<file path="src/rtl/audio_pkg.sv">
// audio_pkg: shared definitions for the step-sequencer audio engine.
//   - HP_W_DEF : default half-period width in synth ticks
//   - NOTE_*   : half-period constants (synth ticks) for B1..A3, computed for
//                a 12 MHz clk with SYNTH_DIV = 10 (synth rate ~11.72 kHz),
//                hp = round(synth_rate / (2 * f_note))
//   - popcount : number of set bits in an up-to-8-bit voice mask
package audio_pkg;

    localparam int HP_W_DEF = 7;

    localparam logic [HP_W_DEF-1:0] NOTE_B1 = 7'd95;
    localparam logic [HP_W_DEF-1:0] NOTE_C2 = 7'd90;
    localparam logic [HP_W_DEF-1:0] NOTE_D2 = 7'd80;
    localparam logic [HP_W_DEF-1:0] NOTE_E2 = 7'd71;
    localparam logic [HP_W_DEF-1:0] NOTE_F2 = 7'd67;
    localparam logic [HP_W_DEF-1:0] NOTE_G2 = 7'd60;
    localparam logic [HP_W_DEF-1:0] NOTE_A2 = 7'd53;
    localparam logic [HP_W_DEF-1:0] NOTE_B2 = 7'd47;
    localparam logic [HP_W_DEF-1:0] NOTE_C3 = 7'd45;
    localparam logic [HP_W_DEF-1:0] NOTE_D3 = 7'd40;
    localparam logic [HP_W_DEF-1:0] NOTE_E3 = 7'd36;
    localparam logic [HP_W_DEF-1:0] NOTE_F3 = 7'd34;
    localparam logic [HP_W_DEF-1:0] NOTE_G3 = 7'd30;
    localparam logic [HP_W_DEF-1:0] NOTE_A3 = 7'd27;

    // Voice masks narrower than 8 bits are zero-extended by the caller.
    function automatic logic [3:0] popcount(input logic [7:0] bits);
        logic [3:0] n;
        n = '0;
        for (int i = 0; i < 8; i++) begin
            n = n + {3'b000, bits[i]};
        end
        return n;
    endfunction

endpackage

</file>
<file path="src/rtl/tone_voice.sv">
// tone_voice: one square-wave tone generator.
// Ports:
//   clk, rst_n  : system clock, asynchronous active-low reset
//   synth_tick  : one-cycle strobe at the synth rate
//   active      : voice is gated on, unmuted and has a non-zero half-period
//   hp          : half-period in synth ticks (only meaningful while active)
//   sq          : registered square output
// While inactive the voice is held silent with its phase cleared, so every
// note starts from a known phase when the gate opens.
module tone_voice
    import audio_pkg::*;
#(
    parameter int HP_W = HP_W_DEF
) (
    input  logic            clk,
    input  logic            rst_n,
    input  logic            synth_tick,
    input  logic            active,
    input  logic [HP_W-1:0] hp,
    output logic            sq
);

    logic [HP_W-1:0] cnt;

    always_ff @(posedge clk or negedge rst_n) begin
        if (!rst_n) begin
            cnt <= '0;
            sq  <= 1'b0;
        end else if (!active) begin
            cnt <= '0;
            sq  <= 1'b0;
        end else if (synth_tick) begin
            // >= rather than == so that lowering hp mid-period cannot leave
            // cnt above the new terminal value.
            if (cnt >= hp - HP_W'(1)) begin
                cnt <= '0;
                sq  <= ~sq;
            end else begin
                cnt <= cnt + HP_W'(1);
            end
        end
    end

endmodule

</file>
<file path="src/rtl/poly_audio_engine.sv">
// poly_audio_engine: multi-voice step sequencer with a 1-bit PWM mix.
// Ports:
//   clk, rst_n  : system clock, asynchronous active-low reset
//   enable      : run (1) / pause (0); pause freezes the step position
//   loop_last   : last step index before wrapping to 0
//   mute        : per-voice mute mask
//   hp_in       : per-voice half-period from an external combinational LUT
//                 addressed by step_idx; voice v at [v*HP_W +: HP_W]
//   step_idx    : current step (registered)
//   step_start  : one-cycle pulse in the cycle step_idx takes a new value
//   voice_sq    : per-voice square bits (registered)
//   audio       : PWM mix of the voices (registered)
// All timing derives from clk through strobes; there are no derived clocks.
module poly_audio_engine
    import audio_pkg::*;
#(
    parameter int NUM_VOICES = 2,
    parameter int HP_W       = HP_W_DEF,
    parameter int STEP_W     = 7,
    parameter int SYNTH_DIV  = 10,
    parameter int SEQ_DIV    = 17,
    parameter int STEP_TICKS = 20,
    parameter int GATE_TICKS = 10
) (
    input  logic                       clk,
    input  logic                       rst_n,
    input  logic                       enable,
    input  logic [STEP_W-1:0]          loop_last,
    input  logic [NUM_VOICES-1:0]      mute,
    input  logic [NUM_VOICES*HP_W-1:0] hp_in,
    output logic [STEP_W-1:0]          step_idx,
    output logic                       step_start,
    output logic [NUM_VOICES-1:0]      voice_sq,
    output logic                       audio
);

    localparam int PRE_W  = (SYNTH_DIV > SEQ_DIV) ? SYNTH_DIV : SEQ_DIV;
    localparam int TICK_W = (STEP_TICKS > 1) ? $clog2(STEP_TICKS) : 1;
    localparam int SUM_W  = $clog2(NUM_VOICES + 1);

    localparam logic [TICK_W-1:0] TICK_LAST = TICK_W'(STEP_TICKS - 1);
    // One extra bit so GATE_TICKS == 2^TICK_W still compares correctly.
    localparam logic [TICK_W:0]   GATE_LIM  = (TICK_W + 1)'(GATE_TICKS);
    localparam logic [SUM_W-1:0]  PWM_LAST  = SUM_W'(NUM_VOICES - 1);

    logic [PRE_W-1:0]      pre_ctr;
    logic                  synth_tick;
    logic                  seq_tick;
    logic [TICK_W-1:0]     tick_ctr;
    logic                  gate;
    logic                  init_q;
    logic [HP_W-1:0]       hp_q [NUM_VOICES];
    logic [NUM_VOICES-1:0] hp_nz;
    logic [NUM_VOICES-1:0] voice_active;
    wire  [NUM_VOICES-1:0] sq_w;
    logic [SUM_W-1:0]      sum;
    logic [SUM_W-1:0]      pwm_ctr;

    // Free-running prescaler; keeps counting while paused.
    always_ff @(posedge clk or negedge rst_n) begin
        if (!rst_n) pre_ctr <= '0;
        else        pre_ctr <= pre_ctr + PRE_W'(1);
    end

    assign synth_tick = &pre_ctr[SYNTH_DIV-1:0];
    assign seq_tick   = &pre_ctr[SEQ_DIV-1:0];

    // Step control. A seq_tick that coincides with enable low is dropped.
    // The >= wrap test lets a lowered loop_last take effect on the next step.
    always_ff @(posedge clk or negedge rst_n) begin
        if (!rst_n) begin
            tick_ctr   <= '0;
            step_idx   <= '0;
            step_start <= 1'b0;
        end else begin
            step_start <= 1'b0;
            if (enable && seq_tick) begin
                if (tick_ctr == TICK_LAST) begin
                    tick_ctr   <= '0;
                    step_idx   <= (step_idx >= loop_last) ? '0 : step_idx + STEP_W'(1);
                    step_start <= 1'b1;
                end else begin
                    tick_ctr <= tick_ctr + TICK_W'(1);
                end
            end
        end
    end

    assign gate = enable & ({1'b0, tick_ctr} < GATE_LIM);

    // hp_in follows step_idx combinationally, so it is sampled while
    // step_start is high; init_q covers step 0 right after reset release.
    always_ff @(posedge clk or negedge rst_n) begin
        if (!rst_n) init_q <= 1'b1;
        else        init_q <= 1'b0;
    end

    always_ff @(posedge clk or negedge rst_n) begin
        if (!rst_n) begin
            for (int v = 0; v < NUM_VOICES; v++) hp_q[v] <= '0;
        end else if (step_start || init_q) begin
            for (int v = 0; v < NUM_VOICES; v++) hp_q[v] <= hp_in[v*HP_W +: HP_W];
        end
    end

    always_comb begin
        hp_nz = '0;
        for (int v = 0; v < NUM_VOICES; v++) hp_nz[v] = (hp_q[v] != '0);
    end

    assign voice_active = {NUM_VOICES{gate}} & ~mute & hp_nz;

    for (genvar v = 0; v < NUM_VOICES; v++) begin : g_voice
        tone_voice #(
            .HP_W(HP_W)
        ) u_voice (
            .clk       (clk),
            .rst_n     (rst_n),
            .synth_tick(synth_tick),
            .active    (voice_active[v]),
            .hp        (hp_q[v]),
            .sq        (sq_w[v])
        );
    end

    assign voice_sq = sq_w;

    // PWM mixer: over each NUM_VOICES-cycle frame audio is high for as many
    // cycles as there are voices currently high.
    assign sum = SUM_W'(popcount(8'(voice_sq)));

    always_ff @(posedge clk or negedge rst_n) begin
        if (!rst_n) begin
            pwm_ctr <= '0;
            audio   <= 1'b0;
        end else begin
            pwm_ctr <= (pwm_ctr == PWM_LAST) ? '0 : pwm_ctr + SUM_W'(1);
            audio   <= (pwm_ctr < sum);
        end
    end

endmodule

</file>
<file path="config.mk">
export PLATFORM = ihp-sg13g2
export DESIGN_NAME = poly_audio_engine
export DESIGN_NICKNAME = d
export VERILOG_FILES = /design/src/rtl/audio_pkg.sv /design/src/rtl/tone_voice.sv /design/src/rtl/poly_audio_engine.sv
export SDC_FILE = /design/constraint.sdc
export NUM_CORES = 1
export LEC_CHECK = 0
export BUFFER_PORTS_ARGS = -buffer_cell sg13g2_buf_2
export CELL_PAD_IN_SITES_DETAIL_PLACEMENT = 0
export CELL_PAD_IN_SITES_GLOBAL_PLACEMENT = 2
export CORE_MARGIN = 20
export CORE_UTILIZATION = 43
export DETAILED_ROUTE_END_ITERATION = 8
export MAX_ROUTING_LAYER = Metal4
export PLACE_DENSITY_LB_ADDON = 0.1
export SLEW_MARGIN = 25
export SYNTH_ARGS = -nofsm -noshare
export SYNTH_HDL_FRONTEND = slang
export SYNTH_HIERARCHICAL = 1
export SYNTH_SLANG_ARGS = --single-unit
</file>
<file path="constraint.sdc">
create_clock -name clk -period 3.1 [get_ports clk]
set_input_delay 0.62 -clock clk [delete_from_list [all_inputs] [get_ports clk]]
set_output_delay 0.62 -clock clk [all_outputs]
set_load 0.02 [all_outputs]
</file>
==> impl_metrics.yaml, run 1 <==
run_status:
  status: "finished with violations"
  violations: "max-fanout violations"
synthesis:
  synthTopCellsByArea: "dfrbpq_1 47%, nand2_1 4.1%, mux2_1 3.8%"
  synthMuxAreaShare: 0.0384
  synthTopCellsByCount: "64 x dfrbpq_1, 37 x nand2_1, 26 x o21ai_1"
  synth.most_common_cell: "dfrbpq_1"
  seq_area_frac_synth: 0.474
  netlist_area_sq_mm: 0.00661
  ys_ff_latch: 64
  yosysUniqueCellTypes: 31
  synth_xor_area_frac: 0.0637
  yosys.area_share.simple: 0.284
  synth_flop_cell: "dfrbpq_1"
  syn_inst: 397
  yosysTopAreaCellShare: 0.474
  yosys_warnings: 5
  synth_nets: 423
  synth-compound-area-share: 0.112
  yosys.area.top_type: "dfrbpq_1"
  synth_comb_area_leader: "simple AND/OR/NAND/NOR gates"
  synth_area_per_cell_sq_um: 16.6
finish:
  instances_no_fill: 469
  area_growth_pct: 12.7
  nets: 497
  drive_above_1_share: 0.136
  n_antenna_cell: 0
  final_util: 0.499
worst_setup_path:
  crit_path_start_kind: "flop"
  critPathArrivalTime_ns: 1.91
  crit_chain: "buf_1, nor4_2, nand2_2, xor2_1, a221oi_1, a221oi_1, xnor2_1, nor2_1"
  crit_path_frequent_cell: "a221oi_1"
  worstSetupPathType: "reg2reg"
  required_ns: 3.31
  cp_max_fo: 6
  cp_num_buf_inv: 1
  cp_slowest_cell: "a221oi_1"
  end_kind: "flop"
  max_stage_delay_ns: 0.32
  path_delay_family: "compound AO/OA/AOI/OAI gates"
floorplanning:
  taps: 0
  die_h_um: 164
  fp.dieW_um: 164
  num_io_pins: 37
  dieArea_sq_mm: 0.0269
  rows: 32
  coreArea_sq_mm: 0.0149
  initial_core_util: 0.443
clocking:
  clkTransAtPathRegs_ns: 0.03
  post-cts-setup-buffers: 0
  clockRootBuffer: "buf_4"
  clock-sinks: 64
  cts_tree: "done"
  ctsHoldBuffers: 0
  post_cts_resized: 0
  numCtsBuffers: 17
  htreeDepth: 4
  clock_latency_ns: 0.33
  clockBufferDepth: 2
drt:
  drcViolationCount: 0
  ant_nets: 0
  first_iter_violations: 169
  wl_per_cell_um: 24.5
  vias: 3025
  vias_per_cell: 6.45
  dr.pass1.iters: 4
  finalWirelength_mm: 11.5
power:
  vdd_drop_max_mv: 2.21
  powerDensity_mw_per_mm2: 260
  total_power_mw: 1.94
  power.leakage_nw: 498
timing:
  relSlewSlack: 0.855
  final-max-slew-violation-count: 0
  rsz0062_at_grt: "false"
  fmax_mhz: 586
  worst_pin_slew_ns: 0.363
  period_share: 0.551
  whs_ns: 0.248
  fin_tns_setup_ns: 0
  skew_ns: 0.00628
  hold_violations: 0
  min_period_ns: 1.71
  setup_viol: 0
  drv_fanout: 1
global_route:
  grt_pass1_vias: 3220
  grt-ovfl-total: 0
  grt_usage: 0.0861
  grt_max_degree: 17
  antenna_found_initial: 0
  grt_pass1_wl_mm: 19.2
placed_design:
  portBuffers: 36
  hpwl_mm: 8.84
  place_congestion: 0.603
  dpl.cell_count: 452
worst_hold_path:
  hold_path.class: "reg2reg"
job:
  drv_cap: 0
==> layout by cell type (no fill, tap or decap), types with 6 or more instances in the layout <==
master and n:
buf_2 36, mux2_1 14, buf_1 26, a21oi_1 16, nand2b_1 20, nand2_1 37
or2_1 6, nor3_1 21, xor2_1 14, nor4_2 8, xnor2_1 15, a22oi_1 6
a21o_1 13, nor2b_1 13, a221oi_1 9, and2_1 6, nand4_1 15, buf_8 16
nor2_1 23, and4_1 6, inv_1 19, nand3_1 17, or3_1 6, o21ai_1 26
dfrbpq_1 64
==> power breakdown <==
part	switching, mW	internal [mW]	total, mW
logic	0.0881	0.0733	0.162
registers	0.0294	1.13	1.16
clock network	0.226	0.388	0.614
==> flip-flops by register name (all words and copies together), names as in the netlist, 2 cells and up <==
| name | flops |
|---|---|
| pre_ctr | 17 |
| g_voice.u_voice/cnt | 14 |
| hp_q | 14 |
| step_idx | 7 |
| tick_ctr | 5 |
| g_voice.u_voice/sq | 2 |
| pwm_ctr | 2 |
==> cell families (layout without fill, tap and decap cells) <==
group | Yosys count | after routing
xor gates and xnor gates | 29 | 29
DFF | 64 | 64
other | 1 | 1
AOI/OAI and AO/OA | 70 | 70
and+or+nand+nor | 193 | 193
buffers and inverters | 26 | 98
muxes | 14 | 14
==> stage by stage <==
stage          cell area (sq um)  setup slack [ns]
2_1_floorplan               6610              1.55
3_3_place_gp                7060              1.14
4_1_cts                     7450              1.37
6_report                    7450              1.39
5_1_grt                     7450              1.22
3_5_place_dp                7060              1.11
==> final cells by class <==
class / count / area [sq um]
repair buffers: 62 / 515
clock buffers: 17 / 392
flip-flops and latches: 64 / 3140
multi-input cells: 306 / 3300
tie cells: 1 / 7.26
fillers: 881 / 7470
inverters: 19 / 103
==> path summary, 6_finish.rpt <==
check | start | endpoint | slack, ns | cells after the start
worst max-delay path | hp_q[0]$_DFFE_PN0P_ | g_voice[1].u_voice/sq$_DFFE_PN0P_ | 1.39 | 8
worst min-delay path | pwm_ctr[0]$_DFF_PN0_ | pwm_ctr[1]$_DFF_PN0_ | 0.25 | 1
worst min register to register | pwm_ctr[0]$_DFF_PN0_ | pwm_ctr[1]$_DFF_PN0_ | 0.25 | 1
worst max register to register | hp_q[0]$_DFFE_PN0P_ | g_voice[1].u_voice/sq$_DFFE_PN0P_ | 1.39 | 8
max in group asynchronous | rst_n | hp_q[8]$_DFFE_PN0P_ | 1.87 | 4
min in group asynchronous | rst_n | step_idx[0]$_DFFE_PN0P_ | 0.51 | 1
==> per-layer routing <==
layer	routed length, um	part of all wire	up-vias	track usage
Metal1	-	-	1615	-
Metal2	6110	0.53	1374	0.153
Metal3	5220	0.45	36	0.101
Metal4	143	0.012	0	0
Metal5	0	0	-	-
(Power assumes the default switching activity.)
==> run 2: changes to the inputs <==
- CORE_UTILIZATION: 43 -> 40
- clock period: 3.1 -> 1.8 ns (I/O delays scaled with it)
==> run 2 against run 1 <==
- the run still ends with max-fanout violations unresolved
- combinational power is 79% higher
- worst setup slack worse by 1.2 ns
- clock power is 73% higher
- die area is 5.7% higher
- first-iteration DRC count is 25% lower
- maximum frequency is 4.7% higher
- register-to-register slack worse by 1.2 ns
- utilization is 2.9 points lower
- sequential power is 73% higher
- critical path depth is 1 lower
- global-route usage is 0.19 points lower
- flip-flop and latch count stayed put
- largest cell class unchanged
- largest power group unchanged
==> impl_metrics.yaml, run 2 (synthesis gave the netlist of run 1 again) <==
timing:
  drv_fanout: 1
  final-max-slew-violation-count: 0
  fmax_mhz: 613
  skew_ns: 0.00577
  min_period_ns: 1.63
  rsz0062_at_grt: "false"
  setup_viol: 0
  worst_pin_slew_ns: 0.392
  fin_tns_setup_ns: 0
  period_share: 0.906
  relSlewSlack: 0.844
  hold_violations: 0
floorplanning:
  dieArea_sq_mm: 0.0284
  num_io_pins: 37
  fp.dieW_um: 169
  coreArea_sq_mm: 0.0160
  initial_core_util: 0.413
  taps: 0
  die_h_um: 169
  rows: 33
worst_hold_path:
  min_path_cells: 2
  hold_path.class: "in2reg"
worst_setup_path:
  required_ns: 2.00
  cp_num_buf_inv: 1
  crit_path_frequent_cell: "a221oi_1"
  cp_max_fo: 5
  max_stage_delay_ns: 0.31
  end_kind: "flop"
  crit_cells: 7
  crit_chain: "nor4_2, nand2_2, xor2_1, a221oi_1, a221oi_1, buf_1, nor3_1"
  critPathArrivalTime_ns: 1.83
  crit_path_start_kind: "flop"
  worstSetupPathType: "reg2reg"
  cp_slowest_cell: "a221oi_1"
  worst-r2r-cell-count: 7
  path_delay_family: "compound AO/OA/AOI/OAI gates"
drt:
  wl_metal4_um: 201
  drcViolationCount: 0
  first_iter_violations: 126
  dr.pass1.iters: 4
  ant_nets: 0
  vias_per_cell: 6.41
  vias: 3053
  finalWirelength_mm: 11.9
  wl_metal3_mm: 5.82
  wl_per_cell_um: 25.0
  wl_metal2_mm: 5.86
power:
  vdd_drop_max_mv: 3.20
  comb_power_share: 0.086
  total_power_mw: 3.36
  p_int_mw: 2.76
  swShare: 0.179
  powerDensity_mw_per_mm2: 447
  clkPwrFrac: 0.316
  seqPwrFrac: 0.598
  netSwitchingPower_mw: 0.602
  power.leakage_nw: 560
clocking:
  clockRootBuffer: "buf_4"
  post-cts-setup-buffers: 0
  clock_latency_ns: 0.34
  ctsHoldBuffers: 0
  numCtsBuffers: 17
  cts_tree: "done"
  clockBufferDepth: 2
  htreeDepth: 4
  post_cts_resized: 0
  clkTransAtPathRegs_ns: 0.03
  clock-sinks: 64
finish:
  drive_above_1_share: 0.139
  nets: 504
  area_growth_pct: 13.8
  reg.largest.list: "pre_ctr (17), g_voice.u_voice/cnt (14), hp_q (14)"
  regMostFlops: "pre_ctr"
  largest_register_ffs: 17
  final_common_cell: "dfrbpq_1"
  layout_common_cells: "64 x dfrbpq_1, 37 x nand2_1, 37 x buf_2"
  n_antenna_cell: 0
  stdcell_area_sq_mm: 0.00752
  instances_no_fill: 476
run_status:
  status: "finished with violations"
  violations: "max-fanout violations"
global_route:
  antenna_found_initial: 0
  grt-ovfl-total: 0
  grt_pass1_wl_mm: 19.7
  grt_max_degree: 17
  grt_usage: 0.0842
  grt_pass1_vias: 3234
placed_design:
  hpwl_mm: 9.04
  portBuffers: 36
  dpl.cell_count: 459
  place_congestion: 0.607
  dpl_cell_area_sq_mm: 0.00713
job:
  drv_cap: 0
run 2: power groups by stage:
stage	clock (mW)	sequential, mW	combinational (mW)
global placement	0	2.03	0.287
CTS	1.09	2.01	0.291
detailed placement	0	2.03	0.290
global route	1.15	2.02	0.323
finish	1.06	2.01	0.290
floorplan	0	2.03	0.162
run 2: routing by layer:
| layer | global-route usage | up-vias | part of all wire |
|---|---|---|---|
| Metal3 | 0.105 | 21 | 0.49 |
| Metal1 | - | 1628 | - |
| Metal2 | 0.142 | 1404 | 0.49 |
| Metal5 | - | - | 0 |
| Metal4 | 0 | 0 | 0.017 |
run 2: worst paths after layout:
| check | to | slack, ns | start |
|---|---|---|---|
| worst max-delay path | g_voice[0].u_voice/cnt[2]$_DFFE_PN0P_ | 0.17 | hp_q[7]$_DFFE_PN0P_ |
| worst min-delay path | hp_q[4]$_DFFE_PN0P_ | 0.21 | hp_in[11] |
| worst max register to register | g_voice[0].u_voice/cnt[2]$_DFFE_PN0P_ | 0.17 | hp_q[7]$_DFFE_PN0P_ |
| worst min register to register | pwm_ctr[1]$_DFF_PN0_ | 0.25 | pwm_ctr[0]$_DFF_PN0_ |
| max in group asynchronous | tick_ctr[0]$_DFFE_PN0P_ | 1.03 | rst_n |
| min in group asynchronous | step_idx[0]$_DFFE_PN0P_ | 0.26 | rst_n |
run 2: per-stage QoR:
stage	setup WS, ns	hold WS [ns]	utilization
CTS	0.181	0.201	0.470
floorplan	0.422	0.224	-
detailed placement	0.218	0.245	0.446
global route	0.0529	0.186	0.470
global placement	0.226	0.234	0.446
finish	0.169	0.213	0.470
run 2: layout make-up:
class / instances / area [sq um]
Multi-Input combinational cell: 306 / 3300
Timing Repair Buffer: 69 / 584
Tie cell: 1 / 7.26
Fill cell: 967 / 8470
Inverter: 19 / 103
Sequential cell: 64 / 3140
Clock buffer: 17 / 392
run 2: worst register-to-register path, delay by kind of cell, from the launching register on:
kind	cells	stage delay [ns]
buf+inv	1	0.12
flops	1	0.21
simple gates	3	0.48
compound gates	2	0.54
xor+xnor	1	0.15
